$ cat config.mk
export PLATFORM = ihp-sg13g2
export DESIGN_NAME = rx_frame_ctrl
export DESIGN_NICKNAME = d
export VERILOG_FILES = /design/src/rtl/rx_frame_ctrl.sv
export SDC_FILE = /design/constraint.sdc
export NUM_CORES = 1
export LEC_CHECK = 0
export ABC_CLOCK_PERIOD_IN_PS = 1200
export CORE_MARGIN = 24
export CORE_UTILIZATION = 47
export DETAILED_ROUTE_END_ITERATION = 7
export DONT_BUFFER_PORTS = 1
export PLACE_DENSITY = 0.67
export SLEW_MARGIN = 15
export SYNTH_ARGS = -nofsm -noshare
export SYNTH_HDL_FRONTEND = slang
export SYNTH_SLANG_ARGS = --single-unit
$ cat constraint.sdc
create_clock -name clk -period 1.2 [get_ports clk]
set_input_delay 0.12 -clock clk [delete_from_list [all_inputs] [get_ports clk]]
set_output_delay 0.12 -clock clk [all_outputs]
set_load 0.01 [all_outputs]
$ cat src/rtl/rx_frame_ctrl.sv
// rx_frame_ctrl: pulls bytes from the RX FIFO over APB, finds the
// 802.15.4 preamble/SFD/PHR and streams the PSDU out with sof/eof markers.
module rx_frame_ctrl #(
    parameter int         PRE_BYTES = 4,
    parameter logic [7:0] SFD       = 8'hA7,
    parameter int         MAX_PSDU  = 127,
    parameter int         TIMEOUT   = 1024
) (
    input  logic       clk,
    input  logic       reset_n,
    input  logic       enable,
    output logic       f_psel,
    output logic       f_penable,
    output logic       f_pwrite,
    input  logic       f_pready,
    input  logic       f_pslverr,
    input  logic [7:0] f_prdata,
    output logic [7:0] m_data,
    output logic       m_valid,
    input  logic       m_ready,
    output logic       m_sof,
    output logic       m_eof,
    output logic       frame_done,
    output logic       frame_err,
    output logic [1:0] err_code,
    output logic [6:0] frame_len,
    output logic       busy
);

    localparam int TW = $clog2(TIMEOUT + 1);
    localparam int PW = $clog2(PRE_BYTES + 1);

    typedef enum logic [1:0] {RD_IDLE, RD_SETUP, RD_ACCESS, RD_CAPT} rd_state_t;
    typedef enum logic [1:0] {HUNT_PRE, HUNT_SFD, PHR, PAYLOAD} ps_state_t;

    rd_state_t rd_state;
    ps_state_t ps_state;
    logic [TW-1:0] tmo_cnt;
    logic [PW-1:0] pre_cnt;
    logic [6:0]    remaining;

    logic launch;
    logic rd_empty;
    logic byte_stb;
    logic timeout_hit;
    logic eof_done;
    logic [6:0] phr_len;

    assign f_pwrite    = 1'b0;
    assign busy        = (ps_state != HUNT_PRE);
    assign launch      = enable && (!m_valid || m_ready);
    assign rd_empty    = (rd_state == RD_ACCESS) && f_pready && f_pslverr;
    assign byte_stb    = (rd_state == RD_CAPT) && enable;
    assign timeout_hit = busy && (tmo_cnt >= TW'(TIMEOUT));
    assign eof_done    = m_valid && m_ready && m_eof;
    assign phr_len     = f_prdata[6:0];

    // APB read sequencer; a started access always runs to f_pready
    always_ff @(posedge clk or negedge reset_n) begin
        if (!reset_n) begin
            rd_state  <= RD_IDLE;
            f_psel    <= 1'b0;
            f_penable <= 1'b0;
        end else begin
            case (rd_state)
                RD_IDLE: begin
                    if (launch) begin
                        rd_state <= RD_SETUP;
                        f_psel   <= 1'b1;
                    end
                end
                RD_SETUP: begin
                    rd_state  <= RD_ACCESS;
                    f_penable <= 1'b1;
                end
                RD_ACCESS: begin
                    if (f_pready) begin
                        f_psel    <= 1'b0;
                        f_penable <= 1'b0;
                        rd_state  <= f_pslverr ? RD_IDLE : RD_CAPT;
                    end
                end
                default: begin
                    if (launch && ps_state != PAYLOAD) begin
                        rd_state <= RD_SETUP;
                        f_psel   <= 1'b1;
                    end else begin
                        rd_state <= RD_IDLE;
                    end
                end
            endcase
        end
    end

    // Mid-frame starvation counter, cleared by every delivered byte
    always_ff @(posedge clk or negedge reset_n) begin
        if (!reset_n) begin
            tmo_cnt <= '0;
        end else if (byte_stb || !busy) begin
            tmo_cnt <= '0;
        end else if (rd_empty && tmo_cnt < TW'(TIMEOUT)) begin
            tmo_cnt <= tmo_cnt + 1'b1;
        end
    end

    // Frame parser with PSDU output stream and status pulses
    always_ff @(posedge clk or negedge reset_n) begin
        if (!reset_n) begin
            ps_state   <= HUNT_PRE;
            pre_cnt    <= '0;
            remaining  <= '0;
            m_data     <= '0;
            m_valid    <= 1'b0;
            m_sof      <= 1'b0;
            m_eof      <= 1'b0;
            frame_done <= 1'b0;
            frame_err  <= 1'b0;
            err_code   <= '0;
            frame_len  <= '0;
        end else begin
            frame_done <= 1'b0;
            frame_err  <= 1'b0;
            if (m_valid && m_ready) begin
                m_valid <= 1'b0;
                m_sof   <= 1'b0;
                m_eof   <= 1'b0;
                if (m_eof) begin
                    frame_done <= 1'b1;
                    ps_state   <= HUNT_PRE;
                end
            end
            if (!enable) begin
                if (busy && !eof_done) begin
                    frame_err <= 1'b1;
                    err_code  <= 2'b11;
                    m_valid   <= 1'b0;
                    m_sof     <= 1'b0;
                    m_eof     <= 1'b0;
                end
                ps_state <= HUNT_PRE;
                pre_cnt  <= '0;
            end else if (timeout_hit && !eof_done) begin
                frame_err <= 1'b1;
                err_code  <= 2'b10;
                m_valid   <= 1'b0;
                m_sof     <= 1'b0;
                m_eof     <= 1'b0;
                ps_state  <= HUNT_PRE;
                pre_cnt   <= '0;
            end else if (byte_stb) begin
                case (ps_state)
                    HUNT_PRE: begin
                        if (f_prdata == 8'h00) begin
                            if (pre_cnt >= PW'(PRE_BYTES - 1)) begin
                                ps_state <= HUNT_SFD;
                                pre_cnt  <= '0;
                            end else begin
                                pre_cnt <= pre_cnt + 1'b1;
                            end
                        end else begin
                            pre_cnt <= '0;
                        end
                    end
                    HUNT_SFD: begin
                        if (f_prdata == SFD) begin
                            ps_state <= PHR;
                        end else if (f_prdata != 8'h00) begin
                            ps_state <= HUNT_PRE;
                            pre_cnt  <= '0;
                        end
                    end
                    PHR: begin
                        if (phr_len == 7'd0 || 32'(phr_len) > MAX_PSDU) begin
                            frame_err <= 1'b1;
                            err_code  <= 2'b01;
                            ps_state  <= HUNT_PRE;
                        end else begin
                            frame_len <= phr_len;
                            remaining <= phr_len;
                            ps_state  <= PAYLOAD;
                        end
                    end
                    default: begin
                        m_data    <= f_prdata;
                        m_valid   <= 1'b1;
                        m_sof     <= (remaining == frame_len);
                        m_eof     <= (remaining == 7'd1);
                        remaining <= remaining - 7'd1;
                    end
                endcase
            end
        end
    end

endmodule

* After elaboration in Yosys (flattened, before gate mapping)
Index checks and enable logic that the tools add are counted.
** Storage, ports and cells
- Register bits after elaboration :: 49
- Bits of input ports :: 14
- Output and inout port bits :: 26
- Logic and storage cells :: 145
** Cells by class
- Add/sub/neg operators :: 3
- $lt $le $gt $ge :: 3
- Equal/unequal tests :: 18
- Multiplexer cells :: 65
- Bitwise logic cells :: 5
- Reduce and logical (&&, ||, !) cells :: 36
** Operator list (number)
- $mux 2 :: 19
- $mux 1 :: 30
- $mux 11 :: 2
- $mux 3 :: 7
- $reduce_and 4->1 :: 4
- $pmux 7 s2 :: 1
- $pmux 2 s3 :: 2
- $add 11x1->11 const B :: 1
- $ge 11x11->1 const B :: 1
- $logic_and 1x1->1 :: 11
- $lt 11x11->1 const B :: 1
- $reduce_and 5->1 :: 2
- $ne 3x1->1 const B :: 3
- $eq 8x8->1 const B :: 1
- $logic_not 8->1 :: 1
- $ne 2x2->1 const B :: 4
- $ne 4x4->1 const B :: 2
- $reduce_bool 2->1 :: 4
- $reduce_bool 8->1 :: 1
- $eq 7x1->1 const B :: 1
- $eq 7x7->1 :: 1
- $logic_not 7->1 :: 1
- $mux 7 :: 1
- $sub 7x1->7 const B :: 1
- 16 further kinds :: 28

* Longest topological paths before layout
Gate-level depths: netlist of the first run.
- Depth in word-level cells :: 8
- Mapped depth :: 7
- Gate-level depth less buffers :: 5

* Worst setup path after synthesis of the first run
Ideal clock, no wire load.
- Kind :: register -> register
- Start :: register m_valid
- End :: register frame_len[1]
- Library setup time :: 0.122 ns
- Arrival :: 1.152 ns
- Required time :: 1.078 ns
- Slack :: -0.074 ns
- Stages on the path, launching flop included :: 7
- Path buffers :: 1
- Cells stage by stage :: dfrbpq_1 > nand3_1 > inv_4 > o21ai_1 > buf_4 > nor4_2 > mux2_1
** On the way
- Word-level cells in the longest chain between the ends :: 6
** Ends and longest elaborated chain
- start, declared :: RTL line 19 : output logic m_valid,
- start signal, assigned :: RTL line 113 : m_valid <= 1'b0;
- start signal, assigned :: RTL line 124 : m_valid <= 1'b0;
- start signal, assigned :: RTL line 136 : m_valid <= 1'b0;
- $logic_and 1x1->1 (2 in a row) :: RTL line 55 : assign eof_done = m_valid && m_ready && m_eof;
- named net eof_done :: RTL line 46 : logic eof_done;
- $logic_not 1->1 :: RTL line 142 : end else if (timeout_hit && !eof_done) begin
- $logic_and 1x1->1 :: RTL line 142
- $not 1->1 (no line)
- $reduce_and 5->1 (no line)
- end signal, assigned :: RTL line 178 : frame_len <= phr_len;
- end, declared :: RTL line 26 : output logic [6:0] frame_len,
The timed path passes the listed nets, and every way through them passes these cells.
A chain may end at the register's enable or synchronous reset.

* Worst setup path after layout of the first run
- Start :: register rd_state[0]
- End :: register remaining[5]
** On the way
- Word-level cells in the longest chain between the ends :: 3
** Ends and longest elaborated chain
- start, declared :: RTL line 36 : rd_state_t rd_state;
- start signal, assigned :: RTL line 80 : rd_state <= f_pslverr ? RD_IDLE : RD_CAPT;
- $eq 2x2->1 :: RTL line 53 : assign byte_stb = (rd_state == RD_CAPT) && enable;
- $logic_and 1x1->1 :: RTL line 53
- $reduce_and 5->1 (no line)
- end signal, assigned :: RTL line 179 : remaining <= phr_len;
- end signal, assigned :: RTL line 188 : remaining <= remaining - 7'd1;
- end, declared :: RTL line 40 : logic [6:0] remaining;
Every way passes these cells.

==> summary.txt, run 1 <==
crit path DAT: 1.26 ns
CP Capture Type: flip-flop
final hold viol count: 0
placed cell areas: 0.004899 mm^2
Initial Util: 0.4844
status: finished with violations
Commonest cells post-synth: dfrbpq_1, nor2_1, o21ai_1
DR iter-0 viols: 185
share of cells above drive strength 1: 0.07784
FP Rows: 26
number of global-route vias before repair: 2242
CP peak stage delay: 0.25 ns
Final Util: 0.5485
type of the worst min-delay path: in -> reg
root buf cell: buf_4
CP Buf/Inv Count: 1
core area: 0.009907 mm^2
wl on Metal2: 4709 um
f_max: 0.8771 GHz
clock slew at reported path FFs: 0.05 ns
critical path fanouts, max: 8
die height: 149.1 um
ranking of synthesized cells by area: dfrbpq_1, mux2_1, nor2_1
DP HPWL: 6679 um
Synth warnings: 1
slowest stage cell, crit path: dfrbpq_1
I/O pin total: 40
routed length on Metal4: 270 um
area delta synth->final: 13.23%
post-synthesis sequential area ratio: 0.4900
initial antenna violation count: 0
r2r worst-path depth: 5
final critical-path share of the clock period: 0.9501
GR Util All Layers: 0.05951
Crit path max-delay family: simple AND/OR/NAND/NOR gates
GP Congestion: 0.5029
fin crit period: 1.140 ns
Total Wirelength: 9683 um
Critical Path RT: 1.32 ns
Layout Cell Area excl Fill: 0.005434 mm^2
RSZ-0062 raised after global routing: false
Synth top area share: 0.4900
Die X: 149.1 um
pins over their fanout limit: 1
slew margin rel.: 0.8007
Slew Limit Fails: 0
Worst-Skew Late Latency: 0.24 ns
Antenna diodes: 0
most numerous cell in the Yosys netlist: dfrbpq_1
DRC errors left: 0
Avg Synthesized Cell Area: 16.84 um^2
CTS sink cnt: 48
Leakage: 0.3018 uW
path type of the worst setup path: reg -> reg
syn nets: 299
largest net degree at the start of global routing: 31
Vias: 2223
Mapped Cells: 285
Levels on crit path: 5
Detail Route Antenna Nets: 0
violated checks: max-fanout violations
IO buf count: 0
Distinct cells, synth: 33
crit path cell chain: nand4_1, buf_1, a21o_2, or3_1, a21o_1
startpoint class of the critical path: flip-flop
Routed wire per std cell: 28.99 um
total power divided by cell area: 608.4 mW/mm^2
TAP cells: 0
synthesized flop and latch total: 48
Least-Margin Pin Slew: 0.4997 ns
grt ovf: 0
Total Nets Final: 344
Post-Place Setup Slack: 0.04280 ns
hold path depth: 2
Setup violations, final: 0
clock skew: 0.01039 ns
final setup TNS: 0 ns
Mapped Area: 0.004799 mm^2
die area: 0.02222 mm^2
DRT Pass-1 Iters: 4
setup slack after layout: 0.05990 ns
Top FF cell, synth: dfrbpq_1
first-pass GRT wire length: 14510 um
max cap viols: 0
CTS max path bufs: 2
Metal3 wire length: 4702 um
Worst IR Drop VDD: 7.784 mV
CTS tree: done
H-tree depth: 3
Vias/cell: 6.656
CTS buffer count: 9
post-synth top area cell: dfrbpq_1
[worst register-to-register path, stage by stage (launching register included)]
cell and delay, ns:
dfrbpq_1 0.25, nand4_1 0.18, buf_1 0.13, a21o_2 0.19
or3_1 0.16, a21o_1 0.12
[flip-flops by register name, indices dropped and copies added, names as in the netlist, 2 cells and up]
name,count
remaining,7
pre_cnt,2
tmo_cnt,11
rd_state,2
frame_len,7
err_code,2
m_data,8
ps_state,2
[power by group]
group | total, uW | internal [uW] | switching (uW)
registers | 2330 | 2250 | 75.4
clock network | 699 | 332 | 367
logic | 278 | 137 | 141
total | 3310 | 2720 | 584
[layer usage]
| layer | share of wire | up-vias | track usage |
|---|---|---|---|
| Metal3 | 0.49 | 42 | 0.09868 |
| Metal1 | - | 1148 | - |
| Metal4 | 0.028 | 0 | 0 |
| Metal2 | 0.49 | 1033 | 0.1441 |
| Metal5 | 0 | - | 0 |
[layout make-up]
cell class,instances,area [um^2]
inverters,17,97.98
repair buffers,46,538.9
clock buffers,15,174.2
fillers,565,4473
multi-input cells,207,2255
flip-flops and latches,48,2361
tie cells,1,7.258
[per-stage QoR]
step	power, uW	hold slack, ns	instances
after floorplan	2518	0.2170	285
after global placement	2558	0.2426	297
after detailed placement	2561	0.2442	297
after CTS	3277	0.0002736	319
after global routing	3434	0.008775	334
final	3306	0.03574	334
[path summary, 6_finish.rpt]
kind	slack, ns	from	to
max	0.06	rd_state[0]	remaining[5]
min	0.04	f_pready	rd_state[0]
max reg2reg	0.06	rd_state[0]	remaining[5]
min reg2reg	0.30	tmo_cnt[9]	tmo_cnt[10]
max in group asynchronous	0.35	reset_n	m_data[7]
min in group asynchronous	0.38	reset_n	frame_err
[logic make-up after synthesis]
family          after synthesis  share of synthesized area
flops                        48                     0.4900
xor+xnor                     15                    0.04537
buf+inv                      29                    0.04386
mux                          18                    0.06805
other cells                   1                   0.001512
compound gates               47                     0.1021
simple gates                127                     0.2492
[placed cells by master, fill, tap and decap left out, types with 3 or more instances in the layout]
cell type      instances
dfrbpq_1              43
buf_1                 30
nor2_1                25
o21ai_1               19
mux2_1                18
dlygate4sd3_1         18
nand3_1               16
inv_1                 16
nand2_1               15
nand4_1               13
nor4_1                12
a21oi_1               11
buf_4                 10
nor3_1                 9
xnor2_1                8
xor2_1                 7
nand2b_1               7
a21o_1                 6
a221oi_1               6
or2_1                  5
dfrbpq_2               5
and2_1                 4
nor2b_1                4
or3_1                  4
nand3b_1               3
a22oi_1                3
[what timing repair did]
action	CTS	global route
hold buffers	7	11
gates resized for setup	0	7
hold endpoints to repair	8	20
endpoints found under the setup margin	0	17
setup buffers	0	3
Power figures use the tool's default switching activity.
==> run 2, diff against run 1 <==
--- a/config.mk
+++ b/config.mk
@@ -7,10 +7,9 @@
 export LEC_CHECK = 0
 export ABC_CLOCK_PERIOD_IN_PS = 1200
 export CORE_MARGIN = 24
-export CORE_UTILIZATION = 47
+export CORE_UTILIZATION = 25
 export DETAILED_ROUTE_END_ITERATION = 7
 export DONT_BUFFER_PORTS = 1
-export PLACE_DENSITY = 0.67
 export SLEW_MARGIN = 15
 export SYNTH_ARGS = -nofsm -noshare
 export SYNTH_HDL_FRONTEND = slang
==> summary.txt, run 2 (synthesis results as in run 1) <==
status: finished with violations
violated checks: max-fanout violations
CTS buffer count: 9
I/O pin total: 40
root buf cell: buf_4
fin cells: 331
most frequent cells in the layout: dfrbpq_1, buf_1, nor2_1
IO buf count: 0
setup slack after layout: 0.07437 ns
Post-Place Setup Slack: 0.04529 ns
largest net degree at the start of global routing: 48
Leakage: 0.8597 uW
Clk pwr share: 0.212
FP Rows: 36
DP HPWL: 7477 um
Antenna diodes: 0
Total Nets Final: 341
die height: 186.6 um
Gate power share: 0.086
Critical Path RT: 1.32 ns
Routed wire per std cell: 31.80 um
fin crit period: 1.126 ns
GP Congestion: 0.5053
Initial Util: 0.2551
Worst IR Drop VDD: 5.501 mV
Total Wirelength: 10530 um
grt ovf: 0
CTS max path bufs: 2
sequential share of power: 0.702
final hold viol count: 0
Vias: 2253
f_max: 0.8884 GHz
share of cells above drive strength 1: 0.07855
Layout Cell Area excl Fill: 0.005380 mm^2
placed cell areas: 0.004903 mm^2
initial antenna violation count: 0
Tot Pwr: 3297 uW
DR iter-0 viols: 127
core area: 0.01881 mm^2
Hold Crit Start: f_prdata[2]
Top reg by flops: tmo_cnt
biggest regs: tmo_cnt: 11 flops, m_data: 8 flops
area delta synth->final: 12.10%
total power divided by cell area: 612.9 mW/mm^2
WHS Endpoint: frame_len[2]
TAP cells: 0
Vias/cell: 6.807
max cap viols: 0
Least-Margin Pin Slew: 0.4580 ns
die area: 0.03480 mm^2
startpoint class of the critical path: flip-flop
crit path DAT: 1.24 ns
Slew Limit Fails: 0
Worst-Skew Late Latency: 0.23 ns
CTS tree: done
pins over their fanout limit: 3
final critical-path share of the clock period: 0.9380
Die X: 186.6 um
critical path fanouts, max: 8
Switch Pwr: 587.4 uW
H-tree depth: 3
switching part of the total: 0.1782
CTS sink cnt: 48
path type of the worst setup path: reg -> reg
number of global-route vias before repair: 2202
Detail Route Antenna Nets: 0
max reg flops: 11
first-pass GRT wire length: 15230 um
hold path depth: 1
placed cells: 299
DRT Pass-1 Iters: 4
clock skew: 0.009303 ns
clock slew at reported path FFs: 0.05 ns
type of the worst min-delay path: in -> reg
DRC errors left: 0
flop2flop setup slack: 0.07 ns
Setup violations, final: 0
Int Pwr: 2709 uW
CP Capture Type: flip-flop
most common cell after layout, fill and taps aside: dfrbpq_1
R2R Path Start: m_valid
r2r worst-path depth: 7
slew margin rel.: 0.8173
GR Util All Layers: 0.03903
R2R Path End: frame_len[2]
[run 2: worst max-delay path by stage]
stage / startpoint / end / slack [ns] / depth (start not counted)
final: m_valid / frame_len[2] / 0.07 / 7
after global routing: m_valid / frame_len[2] / -0.005 / 7
after CTS: m_valid / frame_len[2] / 0.03 / 6
after detailed placement: m_eof / frame_len[2] / 0.05 / 6
after global placement: m_eof / frame_len[2] / 0.06 / 6
after floorplan: m_eof / frame_len[1] / 0.006 / 6
[run 2: power groups by stage]
stage / Clock, uW / Sequential (uW) / Combinational [uW]
after floorplan: 0 / 2330 / 190
after global placement: 0 / 2350 / 217
after detailed placement: 0 / 2350 / 220
after CTS: 719 / 2320 / 228
after global routing: 777 / 2330 / 324
final: 698 / 2310 / 284
[run 2: worst max-delay path: stages, from the launching register on]
cell      delay [ns]
dfrbpq_2        0.23
nand3_1         0.10
buf_4           0.10
inv_4           0.04
o21ai_1         0.09
nor4_2          0.12
buf_4           0.16
mux2_1          0.16
[run 2: repair_timing]
item                       CTS  global route
setup buffers                0             1
setup endpoints to repair    0            14
hold buffers                 2            14
hold endpoints to repair     3            29
gates resized for setup      0             6
[run 2: layout make-up]
class / count / area, um^2
multi-input combinational: 207 / 2248
clock buffer: 15 / 174.2
timing repair buffer: 43 / 495.3
tie: 1 / 7.258
fill: 1270 / 13430
inverter: 17 / 97.98
sequential: 48 / 2357
[run 2: routing by layer]
metal / up-vias / share of wire / GRT usage / wire (um)
Metal1: 1143 / - / - / -
Metal2: 1044 / 0.49 / 0.09671 / 5174
Metal3: 66 / 0.47 / 0.06309 / 4972
Metal4: 0 / 0.036 / 0 / 379
Metal5: - / 0 / 0 / 0
[run 2: metrics by stage]
stage               setup TNS, ns    util  hold WS [ns]
finish                          0  0.2860       0.02165
floorplan                       0       -        0.2170
global route            -0.005109  0.2860      0.002378
detailed placement              0  0.2606        0.2395
CTS                             0  0.2716      0.003236
global placement                0  0.2606        0.2382
